==> src/rtl/seq_pkg.sv <==
// Shared types and helpers for the serial transition-count controller.
package seq_pkg;

    localparam int unsigned TOTAL_W = 16;

    typedef enum logic [1:0] {
        IDLE   = 2'd0,
        SHIFT  = 2'd1,
        REPORT = 2'd2
    } ctrl_state_e;

    typedef enum logic [1:0] {
        D_INIT = 2'd0,
        D_LOW  = 2'd1,
        D_HIGH = 2'd2
    } det_state_e;

    // Unsigned add that clamps at all-ones instead of wrapping.
    function automatic logic [TOTAL_W-1:0] sat_add(input logic [TOTAL_W-1:0] a,
                                                   input logic [TOTAL_W-1:0] b);
        logic [TOTAL_W:0] sum;
        sum = {1'b0, a} + {1'b0, b};
        return sum[TOTAL_W] ? {TOTAL_W{1'b1}} : sum[TOTAL_W-1:0];
    endfunction

endpackage

==> src/rtl/seq_edge_mealy.sv <==
// Mealy bit-transition detector: flags each bit that differs from the previous one.
module seq_edge_mealy
    import seq_pkg::*;
(
    input  logic clk,
    input  logic rst,
    input  logic clr,
    input  logic en,
    input  logic bit_in,
    output logic det
);

    det_state_e state_q;
    det_state_e state_d;

    always_ff @(posedge clk) begin
        if (rst) begin
            state_q <= D_INIT;
        end else begin
            state_q <= state_d;
        end
    end

    // D_INIT holds no history, so the first bit of a word never flags.
    always_comb begin
        state_d = state_q;
        det     = en && (((state_q == D_LOW) && bit_in) ||
                         ((state_q == D_HIGH) && !bit_in));
        if (clr) begin
            state_d = D_INIT;
        end else if (en) begin
            state_d = bit_in ? D_HIGH : D_LOW;
        end
    end

endmodule

==> src/rtl/seq_detect_ctrl.sv <==
// Accepts a parallel word, scans it LSB first through the transition detector,
// reports the per-word count and keeps a saturating running total.
module seq_detect_ctrl
    import seq_pkg::*;
#(
    parameter int unsigned WIDTH = 8,
    parameter int unsigned CNT_W = $clog2(WIDTH + 1)
) (
    input  logic               clk,
    input  logic               rst,
    input  logic               in_valid,
    input  logic [WIDTH-1:0]   in_data,
    output logic               in_ready,
    output logic               out_valid,
    output logic [CNT_W-1:0]   out_count,
    input  logic               out_ready,
    output logic               busy,
    output logic [TOTAL_W-1:0] total_count
);

    localparam int unsigned IDX_W = (WIDTH > 2) ? $clog2(WIDTH) : 1;

    ctrl_state_e        state_q, state_d;
    logic [WIDTH-1:0]   shreg_q, shreg_d;
    logic [IDX_W-1:0]   idx_q, idx_d;
    logic [CNT_W-1:0]   cnt_q, cnt_d;
    logic [TOTAL_W-1:0] total_q, total_d;
    logic               in_ready_q, out_valid_q, busy_q;
    logic               det_clr, det_en, det;

    seq_edge_mealy u_det (
        .clk    (clk),
        .rst    (rst),
        .clr    (det_clr),
        .en     (det_en),
        .bit_in (shreg_q[0]),
        .det    (det)
    );

    always_comb begin
        state_d = state_q;
        shreg_d = shreg_q;
        idx_d   = idx_q;
        cnt_d   = cnt_q;
        total_d = total_q;
        det_clr = 1'b0;
        det_en  = 1'b0;
        unique case (state_q)
            IDLE: begin
                if (in_valid) begin
                    shreg_d = in_data;
                    idx_d   = '0;
                    cnt_d   = '0;
                    det_clr = 1'b1;
                    state_d = SHIFT;
                end
            end
            SHIFT: begin
                det_en  = 1'b1;
                shreg_d = shreg_q >> 1;
                idx_d   = idx_q + IDX_W'(1);
                if (det) begin
                    cnt_d = cnt_q + CNT_W'(1);
                end
                if (idx_q == IDX_W'(WIDTH - 1)) begin
                    state_d = REPORT;
                end
            end
            REPORT: begin
                if (out_ready) begin
                    total_d = sat_add(total_q, TOTAL_W'(cnt_q));
                    state_d = IDLE;
                end
            end
            default: begin
                state_d = IDLE;
            end
        endcase
    end

    // Handshake flags are registered from the next state so they align with state_q.
    always_ff @(posedge clk) begin
        if (rst) begin
            state_q     <= IDLE;
            shreg_q     <= '0;
            idx_q       <= '0;
            cnt_q       <= '0;
            total_q     <= '0;
            in_ready_q  <= 1'b1;
            out_valid_q <= 1'b0;
            busy_q      <= 1'b0;
        end else begin
            state_q     <= state_d;
            shreg_q     <= shreg_d;
            idx_q       <= idx_d;
            cnt_q       <= cnt_d;
            total_q     <= total_d;
            in_ready_q  <= (state_d == IDLE);
            out_valid_q <= (state_d == REPORT);
            busy_q      <= (state_d != IDLE);
        end
    end

    assign in_ready    = in_ready_q;
    assign out_valid   = out_valid_q;
    assign busy        = busy_q;
    assign out_count   = cnt_q;
    assign total_count = total_q;

endmodule

==> config.mk <==
export PLATFORM = ihp-sg13g2
export DESIGN_NAME = seq_detect_ctrl
export DESIGN_NICKNAME = d
export VERILOG_FILES = /design/src/rtl/seq_pkg.sv /design/src/rtl/seq_edge_mealy.sv /design/src/rtl/seq_detect_ctrl.sv
export SDC_FILE = /design/constraint.sdc
export NUM_CORES = 1
export LEC_CHECK = 0
export ABC_AREA = 0
export BUFFER_PORTS_ARGS = -buffer_cell sg13g2_buf_2
export CORE_MARGIN = 24
export CORE_UTILIZATION = 52
export DETAILED_ROUTE_END_ITERATION = 10
export GPL_TIMING_DRIVEN = 0
export PLACE_DENSITY = 0.81
export SLEW_MARGIN = 20
export SYNTH_ARGS = -nofsm -noshare
export SYNTH_HDL_FRONTEND = slang
export SYNTH_SLANG_ARGS = --single-unit
export TNS_END_PERCENT = 30
==> constraint.sdc <==
create_clock -name clk -period 1.35 [get_ports clk]
set_clock_uncertainty 0.2 [all_clocks]
set_input_delay 0.135 -clock clk [delete_from_list [all_inputs] [get_ports clk]]
set_output_delay 0.135 -clock clk [all_outputs]
set_load 0.02 [all_outputs]
==> results.ini, run 1 <==
[floorplan]
die-height_um=134.9
floorplan.die.width_um=134.9
die_area_um2=18200
floorplan.io_pins=35
start_util_pct=54.34
tap_cells=0
core-area_um2=7225
floorplan.rows=22

[critical_path]
critical_r2r_launch=total_count[1]$_SDFFE_PP0P_
cp_common_cell=buf_16
worst-r2r-cell-count=8
crit_path_top_delay_cell=dfrbpq_2
cp_top_family=compound AO/OA/AOI/OAI gates
timing.critical_path.to_type=flip-flop
path_max_fanout=5
arrival_ns=1.40
crit_start=total_count[1]$_SDFFE_PP0P_
worst_path_largest_cell_delay_ns=0.20
timing.critical_path.from_type=flip-flop
crit-reg2reg-capture=total_count[6]$_SDFFE_PP0P_
critical_path_required_ns=1.23
cp.buffers_inverters=3
critical_path.cell_chain=a22oi_1 -> o21ai_1 -> a21o_1 -> buf_8 -> buf_16 -> buf_16 -> nand4_1 -> a221oi_1
criticalPathCategory=flip-flop to flip-flop
setup_slack_reg_to_reg_ns=-0.17

[yosys]
top_cell_type_by_total_area_after_synthesis=dfrbpq_1
yosys_warnings=1
post_synth_num_cell_types=31
synth-main-ff-cell=dfrbpq_1
synth_sequential_area_ratio_pct=46.17
synthTopCellsByArea=dfrbpq_1, a21oi_1, nand2_1
synth.cell_area_um2=3926
synth_top_cells_by_count=dfrbpq_1, nand2_1, nor2_1
yosysTopAreaCellShare_pct=46.17
syn_inst=252
yosysMostFrequentCell=dfrbpq_1
synth_seq_cells=37
synth.avg_cell_area_um2=15.58

[final_layout]
antennaDiodeCount=0
area.growth.synth_to_final_pct=38.12
drive_above_1_share_pct=20.98
finalNetCount=393

[clock_tree]
ctsRootBufferMaster=buf_4
skew_pair_late_insertion_delay_ns=0.23
tritoncts=built
max-clock-path-buffers=2
clk_pin_slew_ns=0.04
cts.htree.levels=3
cts_inserted_buffers=9
clock_sink_count=37

[sta]
hold-worst-slack_ns=0.08158
grt_setup_unrepaired=true
drv_fanout=0
final_period_minus_worst_setup_slack_ns=1.516
finalSetupTns_ns=-2.146
slew-limit-headroom_pct=91.62
setup_violators_final=16
final_critical_path_setup_slack_ns=-0.1661
report.final.hold_viol_count=0
min_period_over_period_pct=112.3
max_freq_mhz=659.6
transition_time_at_the_pin_with_the_least_slew_margin_ns=0.2100
final-max-slew-violation-count=0

[grt]
grt_pass1_vias=2164
overflow=0
global_route_wire_length_before_repair_mm=13.17
global_route.usage.total_pct=6.437
grt_start_max_net_pins=9
grt_antenna_before_repair=0

[routing]
drc_errors=0
drt_pass1_iterations=4
detailedRoute.firstIterationViolations=115
average_via_count_per_standard_cell=5.798
detail_route.wl_per_cell_um=22.56
detail_route.wirelength_mm=8.709
antenna_violating_nets_remaining=0
vias=2238

[hold_path]
min_delay_worst_endpoint=total_count[12]$_SDFFE_PP0P_
worst_hold_startpoint=rst
hold_wc_path_type=input port to flip-flop
min_path_cells=3

[power]
ir_drop_worst_case_vdd_mv=5.439
leakage_power_summed_over_all_cells_nw=154.1
power-per-cell-area_nw_per_um2=410.7

[placement]
final_replace_weighted_congestion=0.4622
dp_hpwl_mm=5.859
port_buffers=33

[run]
timing.max_cap.violations=0

[status]
violated_checks=negative setup slack
status=finished, violations left

-- report_power, final --
group | total [mW] | switching (mW) | internal, mW
clock network | 0.551 | 0.267 | 0.284
logic | 0.157 | 0.0767 | 0.0802
registers | 1.52 | 0.0101 | 1.51
total | 2.23 | 0.354 | 1.87
-- stage by stage --
step           area (um^2)  util, %  instances  setup WS (ns)  total power [mW]
2_1_floorplan         4217        -        288       -0.04712             1.605
3_3_place_gp          4516    62.51        321        -0.1676             1.635
3_5_place_dp          4603    63.71        333        -0.4088             1.645
4_1_cts               5289    73.20        379        -0.1578             2.226
5_1_grt               5423    75.06        386        -0.2704             2.301
6_report              5423    75.06        386        -0.1661             2.227
-- flip-flops by register name (all words and copies together), names as in the netlist --
name and cells:
state_q 1, busy 1, idx_q 3, out_count 4, in_ready 1, out_valid 1
total_count 16, shreg_q 8, u_det.state_q 2
-- layout make-up --
type / instances / area, um^2
flip-flops and latches: 37 / 1823
tie cells: 37 / 268.5
clock buffers: 13 / 159.7
fillers: 311 / 1802
plain buffers: 15 / 255.8
inverters: 15 / 81.65
multi-input cells: 184 / 1858
clock inverters: 3 / 16.33
repair buffers: 82 / 959.8
-- layout by cell type (no fill, tap or decap), drive strengths merged, types with 10 or more instances in the layout --
| cell | count |
|---|---|
| nor2 | 24 |
| dfrbpq | 37 |
| nand4 | 15 |
| tiehi | 37 |
| dlygate4sd3 | 12 |
| buf | 98 |
| nor3 | 11 |
| a21oi | 23 |
| nand2 | 26 |
| and2 | 13 |
| inv | 18 |
| a221oi | 10 |
-- layer usage --
metal | vias to the layer above | global-route usage [%] | routed length (um) | part of all wire [%]
Metal2 | 972 | 16.32 | 4374 | 50
Metal5 | - | 0 | 66 | 0.76
Metal3 | 113 | 10.08 | 3663 | 42
Metal1 | 1146 | - | - | -
Metal4 | 7 | 0.07700 | 605 | 6.9
-- worst register-to-register path, stage delays in order, from the launching register on --
cell	delay [ns]
dfrbpq_2	0.20
a22oi_1	0.08
o21ai_1	0.17
a21o_1	0.17
buf_8	0.09
buf_16	0.07
buf_16	0.06
nand4_1	0.15
a221oi_1	0.17
-- cells by family (layout without fill, tap and decap cells) --
family                 Yosys count  count (layout)  share of synthesized area (%)
buffers and inverters           30             128                          7.117
flip-flops                      37              37                          46.17
multiplexers                     5               5                          2.357
AND/OR/NAND/NOR                122             122                          28.01
other                            1              37                         0.1849
AO/OA/AOI/OAI                   49              49                          13.21
XOR/XNOR                         8               8                          2.958
-- worst max path at each step --
stage / endpoint / cells past startpoint / slack [ns]
finish: total_count[6]$_SDFFE_PP0P_ / 8 / -0.17
global route: total_count[9]$_SDFFE_PP0P_ / 9 / -0.27
CTS: total_count[6]$_SDFFE_PP0P_ / 8 / -0.16
detailed placement: total_count[6]$_SDFFE_PP0P_ / 8 / -0.41
global placement: total_count[0]$_SDFFE_PP0P_ / 7 / -0.17
floorplan: total_count[9]$_SDFFE_PP0P_ / 7 / -0.05
-- what timing repair did --
action,4_1_cts,5_1_grt
hold buffers,12,0
gates resized for setup,33,8
endpoints found under the setup margin,30,27
endpoints found under the hold margin,10,0
setup buffers,18,7
pin swaps,20,11
No activity file was read; power rests on OpenSTA's default activity.
==> inputs of run 2 (changes only) <==
RECOVER_POWER = 50   (was not set)
==> results.ini, run 2 (synthesized netlist as in run 1, its figures left out) <==
[final_layout]
post-route-cell-area_um2=5391  ; -0.60%
final_common_cell=buf_1
area.growth.synth_to_final_pct=37.29
fillerInstances=318  ; +2.3%
final_cell_mix=buf_1, tiehi, dfrbpq_1, nand2_1, nor2_1
drive_above_1_share_pct=16.32  ; -4.7 points
largest_register_ffs=16  ; unchanged
antennaDiodeCount=0  ; unchanged
finalNetCount=393  ; unchanged

[power]
ir_drop_worst_case_vdd_mv=3.473  ; -36%
power-per-cell-area_nw_per_um2=412.4  ; +0.42%
leakage_power_summed_over_all_cells_nw=153.8  ; -0.24%
fin_total_pwr_mw=2.223  ; -0.18%

[grt]
grt_start_max_net_pins=9  ; unchanged
overflow=0  ; unchanged
global_route_wire_length_before_repair_mm=13.17  ; unchanged
grt_pass1_vias=2164  ; unchanged
grt_antenna_before_repair=0  ; unchanged
global_route.usage.total_pct=6.437  ; unchanged

[hold_path]
min_path_cells=3  ; unchanged
hold_wc_path_type=input port to flip-flop

[clock_tree]
ctsRootBufferMaster=buf_4
skew_pair_late_insertion_delay_ns=0.23  ; about the same
cts.htree.levels=3  ; unchanged
cts_inserted_buffers=9  ; unchanged
max-clock-path-buffers=2  ; unchanged
clk_pin_slew_ns=0.04  ; about the same
clock_sink_count=37  ; unchanged
tritoncts=built

[routing]
antenna_violating_nets_remaining=0  ; unchanged
detail_route.wl_per_cell_um=22.50  ; -0.28%
drt-metal2-wl_mm=4.442  ; +1.6%
routed-wl-metal4_um=510  ; -16%
drt_pass1_iterations=4  ; unchanged
average_via_count_per_standard_cell=5.780  ; -0.31%
detailedRoute.firstIterationViolations=120  ; +4.3%
drc_errors=0  ; unchanged
detail_route.wirelength_mm=8.685  ; -0.28%
wl_metal3_mm=3.732  ; +1.9%
vias=2231  ; -0.31%

[critical_path]
path_max_fanout=5  ; unchanged
cp_top_family=compound AO/OA/AOI/OAI gates
crit_path_top_delay_cell=dfrbpq_2
cp.buffers_inverters=3  ; unchanged
cp_common_cell=buf_16
setup_slack_reg_to_reg_ns=-0.18  ; -0.02 ns
criticalPathCategory=flip-flop to flip-flop
timing.critical_path.from_type=flip-flop
arrival_ns=1.41  ; about the same
timing.critical_path.to_type=flip-flop
worst_path_largest_cell_delay_ns=0.20  ; about the same
cp_num_cells=8  ; unchanged
critical_path.cell_chain=a22oi_1 -> o21ai_1 -> a21o_1 -> buf_8 -> buf_16 -> buf_16 -> nand4_1 -> a221oi_1
worst-r2r-cell-count=8  ; unchanged
critical_path_required_ns=1.23  ; about the same

[sta]
report.final.hold_viol_count=0  ; unchanged
setup_violators_final=16  ; unchanged
drv_fanout=0  ; unchanged
slew-limit-headroom_pct=90.98  ; -0.64 points
final_critical_path_setup_slack_ns=-0.1816  ; -0.01549 ns
finalSetupTns_ns=-2.307  ; -0.1617 ns
grt_setup_unrepaired=true
max_freq_mhz=652.9  ; -1.0%
transition_time_at_the_pin_with_the_least_slew_margin_ns=0.2261  ; +0.01614 ns
final_period_minus_worst_setup_slack_ns=1.532  ; +0.01549 ns
min_period_over_period_pct=113.5  ; +1.1 points
final-max-slew-violation-count=0  ; unchanged

[status]
violated_checks=negative setup slack
status=finished, violations left

[floorplan]
start_util_pct=54.34  ; unchanged
floorplan.die.width_um=134.9  ; unchanged
core-area_um2=7225  ; unchanged
floorplan.io_pins=35  ; unchanged
floorplan.rows=22  ; unchanged
die-height_um=134.9  ; unchanged
tap_cells=0  ; unchanged
die_area_um2=18200  ; unchanged

[placement]
final_replace_weighted_congestion=0.4622  ; unchanged
post-place-ws_ns=-0.4088  ; unchanged
place_area_um2=4603  ; unchanged
dp_hpwl_mm=5.859  ; unchanged
port_buffers=33  ; unchanged

[run]
timing.max_cap.violations=0  ; unchanged

## run 2: changes by cell type in the layout (fill, tap and decap cells not counted)
| cell | before | now |
|---|---|---|
| buf_2 | 40 | 22 |
| buf_1 | 33 | 51 |
## run 2: report_power, final
part	internal, mW	total (mW)	switching, mW
Sequential	1.51	1.52	0.00999
Clock	0.284	0.547	0.263
Combinational	0.0794	0.157	0.0774
Total	1.87	2.22	0.350
## run 2: metrics by stage
step / cells / hold slack [ns] / util (%)
floorplan: 288 / 0.04932 / -
global placement: 321 / 0.09627 / 62.51
detailed placement: 333 / 0.1010 / 63.71
CTS: 379 / 0.07034 / 73.20
global route: 386 / 0.07650 / 74.61
finish: 386 / 0.08690 / 74.61
## run 2: repair_timing
action,in CTS,in global routing
hold buffers,12,0
cloned,0,0
setup buffers,18,7
pin swaps,20,11
endpoints found under the hold margin,10,0
gates resized for setup,33,8
endpoints found under the setup margin,30,27
## run 2: worst paths after layout
check / start / end
max: out_count[1]$_SDFFE_PP0P_ / total_count[6]$_SDFFE_PP0P_
min: rst / total_count[12]$_SDFFE_PP0P_
max reg2reg: out_count[1]$_SDFFE_PP0P_ / total_count[6]$_SDFFE_PP0P_
min reg2reg: shreg_q[3]$_SDFFE_PP0P_ / shreg_q[3]$_SDFFE_PP0P_
## run 2: area by class of cell
cell class / count / area [um^2] / area share (%)
flip-flops and latches: 37 / 1823 / 33.83
repair buffers: 82 / 927.2 / 17.20
inverters: 15 / 81.65 / 1.515
clock buffers: 13 / 159.7 / 2.962
clock inverters: 3 / 16.33 / 0.3029
multi-input cells: 184 / 1858 / 34.47
tie cells: 37 / 268.5 / 4.981
plain buffers: 15 / 255.8 / 4.746
## run 2: worst min-delay path, delay by kind of cell
family	cells	cell delay, ns
buf+inv	1	0.14
mux	1	0.10
compound gates	1	0.07
## run 2: layer usage
layer	up-vias	global-route usage, %	part of all wire (%)
Metal1	1146	-	-
Metal2	990	16.32	51
Metal3	95	10.08	43
Metal4	0	0.07700	5.9
Metal5	-	0	0
==> inputs of run 3 (changes only) <==
CORE_UTILIZATION = 55   (was 52)
PLACE_DENSITY = 0.82   (was 0.81)
clock period = 1.65 ns   (was 1.35 ns; I/O delays follow)
==> results.ini, run 3 (synthesized netlist as in run 1, its figures left out) <==
[critical_path]
criticalPathCategory=flip-flop to flip-flop
path_max_fanout=8  ; +3
critical_path_required_ns=1.52  ; +0.29 ns
timing.critical_path.from_type=flip-flop
timing.critical_path.to_type=flip-flop
arrival_ns=1.45  ; +0.04 ns

[placement]
final_replace_weighted_congestion=0.4905  ; +6.1%
port_buffers=33  ; unchanged
dp_hpwl_mm=6.085  ; +3.9%
numPlacedInstances=333  ; unchanged

[sta]
slew-limit-headroom_pct=87.66  ; -3.3 points
transition_time_at_the_pin_with_the_least_slew_margin_ns=0.3093  ; +0.08320 ns
report.final.hold_viol_count=0  ; unchanged
finalSetupTns_ns=0  ; +2.307 ns
setup_violators_final=0  ; -16
drv_fanout=0  ; unchanged
max_freq_mhz=633.3  ; -3.0%
min_period_over_period_pct=95.71  ; -18 points
final_period_minus_worst_setup_slack_ns=1.579  ; +0.04751 ns
final-max-slew-violation-count=0  ; unchanged

[grt]
global_route.usage.total_pct=6.438  ; about the same
overflow=0  ; unchanged
grt_pass1_vias=2048  ; -5.4%
global_route_wire_length_before_repair_mm=12.87  ; -2.2%
grt_antenna_before_repair=0  ; unchanged
grt_start_max_net_pins=9  ; unchanged

[final_layout]
multiInputGateArea_um2=1838  ; -1.1%
finalNonFillerCells=373  ; -3.4%
final_core_utilization_pct=74.97  ; +0.36 points
drive_above_1_share_pct=12.33  ; -4.0 points
fillerInstances=317  ; -0.31%
seqCellArea_um2=1823  ; unchanged
final_common_cell=buf_1
largest_register_ffs=16  ; unchanged
area.growth.synth_to_final_pct=28.05
finalNetCount=384  ; -2.3%
final_cell_mix=buf_1, tiehi, dfrbpq_1, nand2_1
antennaDiodeCount=0  ; unchanged

[floorplan]
start_util_pct=58.55  ; +4.2 points
tap_cells=0  ; unchanged
die_area_um2=17550  ; -3.5%
floorplan.rows=21  ; -4.5%
floorplan.die.width_um=132.5  ; -1.8%
die-height_um=132.5  ; -1.8%
floorplan.io_pins=35  ; unchanged
core-area_um2=6706  ; -7.2%

[routing]
vias=2145  ; -3.9%
wl_metal3_mm=3.430  ; -8.1%
detailedRoute.firstIterationViolations=144  ; +20%
routed-wl-metal4_um=482  ; -5.5%
drc_errors=0  ; unchanged
drt-metal2-wl_mm=4.363  ; -1.8%
antenna_violating_nets_remaining=0  ; unchanged
detail_route.wl_per_cell_um=22.18  ; -1.4%
average_via_count_per_standard_cell=5.751  ; -0.50%
detail_route.wirelength_mm=8.275  ; -4.7%
drt_pass1_iterations=4  ; unchanged

[power]
power-per-cell-area_nw_per_um2=350.7  ; -15%
fin_total_pwr_mw=1.763  ; -21%
leakage_power_summed_over_all_cells_nw=131.0  ; -15%
ir_drop_worst_case_vdd_mv=3.249  ; -6.5%

[clock_tree]
ctsRootBufferMaster=buf_4
clk_pin_slew_ns=0.04  ; about the same
cts.htree.levels=3  ; unchanged
max-clock-path-buffers=2  ; unchanged
tritoncts=built
cts_inserted_buffers=9  ; unchanged
clock_sink_count=37  ; unchanged
skew_pair_late_insertion_delay_ns=0.22  ; about the same

[hold_path]
hold_wc_path_type=input port to flip-flop

[status]
status=completed

[run]
timing.max_cap.violations=0  ; unchanged

-- run 3: cell count changes in the layout (fill, tap and decap cells not counted), moves of 2 or more --
cell	previous run	this run
a21oi_2	3	0
nor2b_1	4	6
a21oi_1	20	23
buf_8	10	3
buf_2	22	18
dlygate4sd3_1	12	9
buf_1	51	53
nor2b_2	2	0
buf_4	11	13
buf_16	4	1
-- run 3: layout make-up --
type / count / area share (%)
clock buffers: 9 / 2.598
inverters: 15 / 1.624
flip-flops and latches: 37 / 36.27
multi-input cells: 184 / 36.56
clock inverters: 3 / 0.3248
plain buffers: 15 / 3.970
tie cells: 37 / 5.341
repair buffers: 73 / 13.32
-- run 3: where the power goes --
part | internal (mW) | total [mW] | switching [mW]
Sequential | 1.24 | 1.24 | 0.00856
Combinational | 0.0464 | 0.108 | 0.0612
Clock | 0.205 | 0.412 | 0.207
Total | 1.49 | 1.76 | 0.276
-- run 3: worst max-delay path, cell delays in order, from the launching register on --
cell      delay [ns]
dfrbpq_2        0.21
a22oi_1         0.10
o21ai_1         0.18
a21o_1          0.18
buf_8           0.09
buf_8           0.07
buf_4           0.10
nand4_1         0.11
a221oi_1        0.18
-- run 3: worst paths after layout --
path / start / slack, ns / end / cells past startpoint
worst max-delay path: out_count[0]$_SDFFE_PP0P_ / 0.07 / total_count[13]$_SDFFE_PP0P_ / 8
worst min-delay path: in_data[6] / 0.01 / shreg_q[6]$_SDFFE_PP0P_ / 5
worst max register to register: out_count[0]$_SDFFE_PP0P_ / 0.07 / total_count[13]$_SDFFE_PP0P_ / 8
worst min register to register: shreg_q[3]$_SDFFE_PP0P_ / 0.11 / shreg_q[3]$_SDFFE_PP0P_ / 2
-- run 3: what timing repair did --
item,CTS,global route
endpoints found under the setup margin,14,21
pin swaps,4,9
resized for setup,6,14
setup buffers,4,15
hold buffers,9,0
endpoints found under the hold margin,9,0
-- run 3: per-stage QoR --
stage	setup slack (ns)	hold WS, ns	area, um^2
2_1_floorplan	0.1696	0.07932	4188
3_3_place_gp	0.07507	0.09350	4487
3_5_place_dp	-0.1399	0.09601	4574
4_1_cts	0.03428	0.002478	4915
5_1_grt	-0.02912	0.01398	5028
6_report	0.07086	0.01434	5028
-- run 3: layer usage --
layer | global-route usage, % | up-vias | share of wire (%)
Metal4 | 0 | 0 | 5.8
Metal3 | 9.827 | 97 | 41
Metal5 | 0 | - | 0
Metal2 | 16.73 | 933 | 53
Metal1 | - | 1115 | -
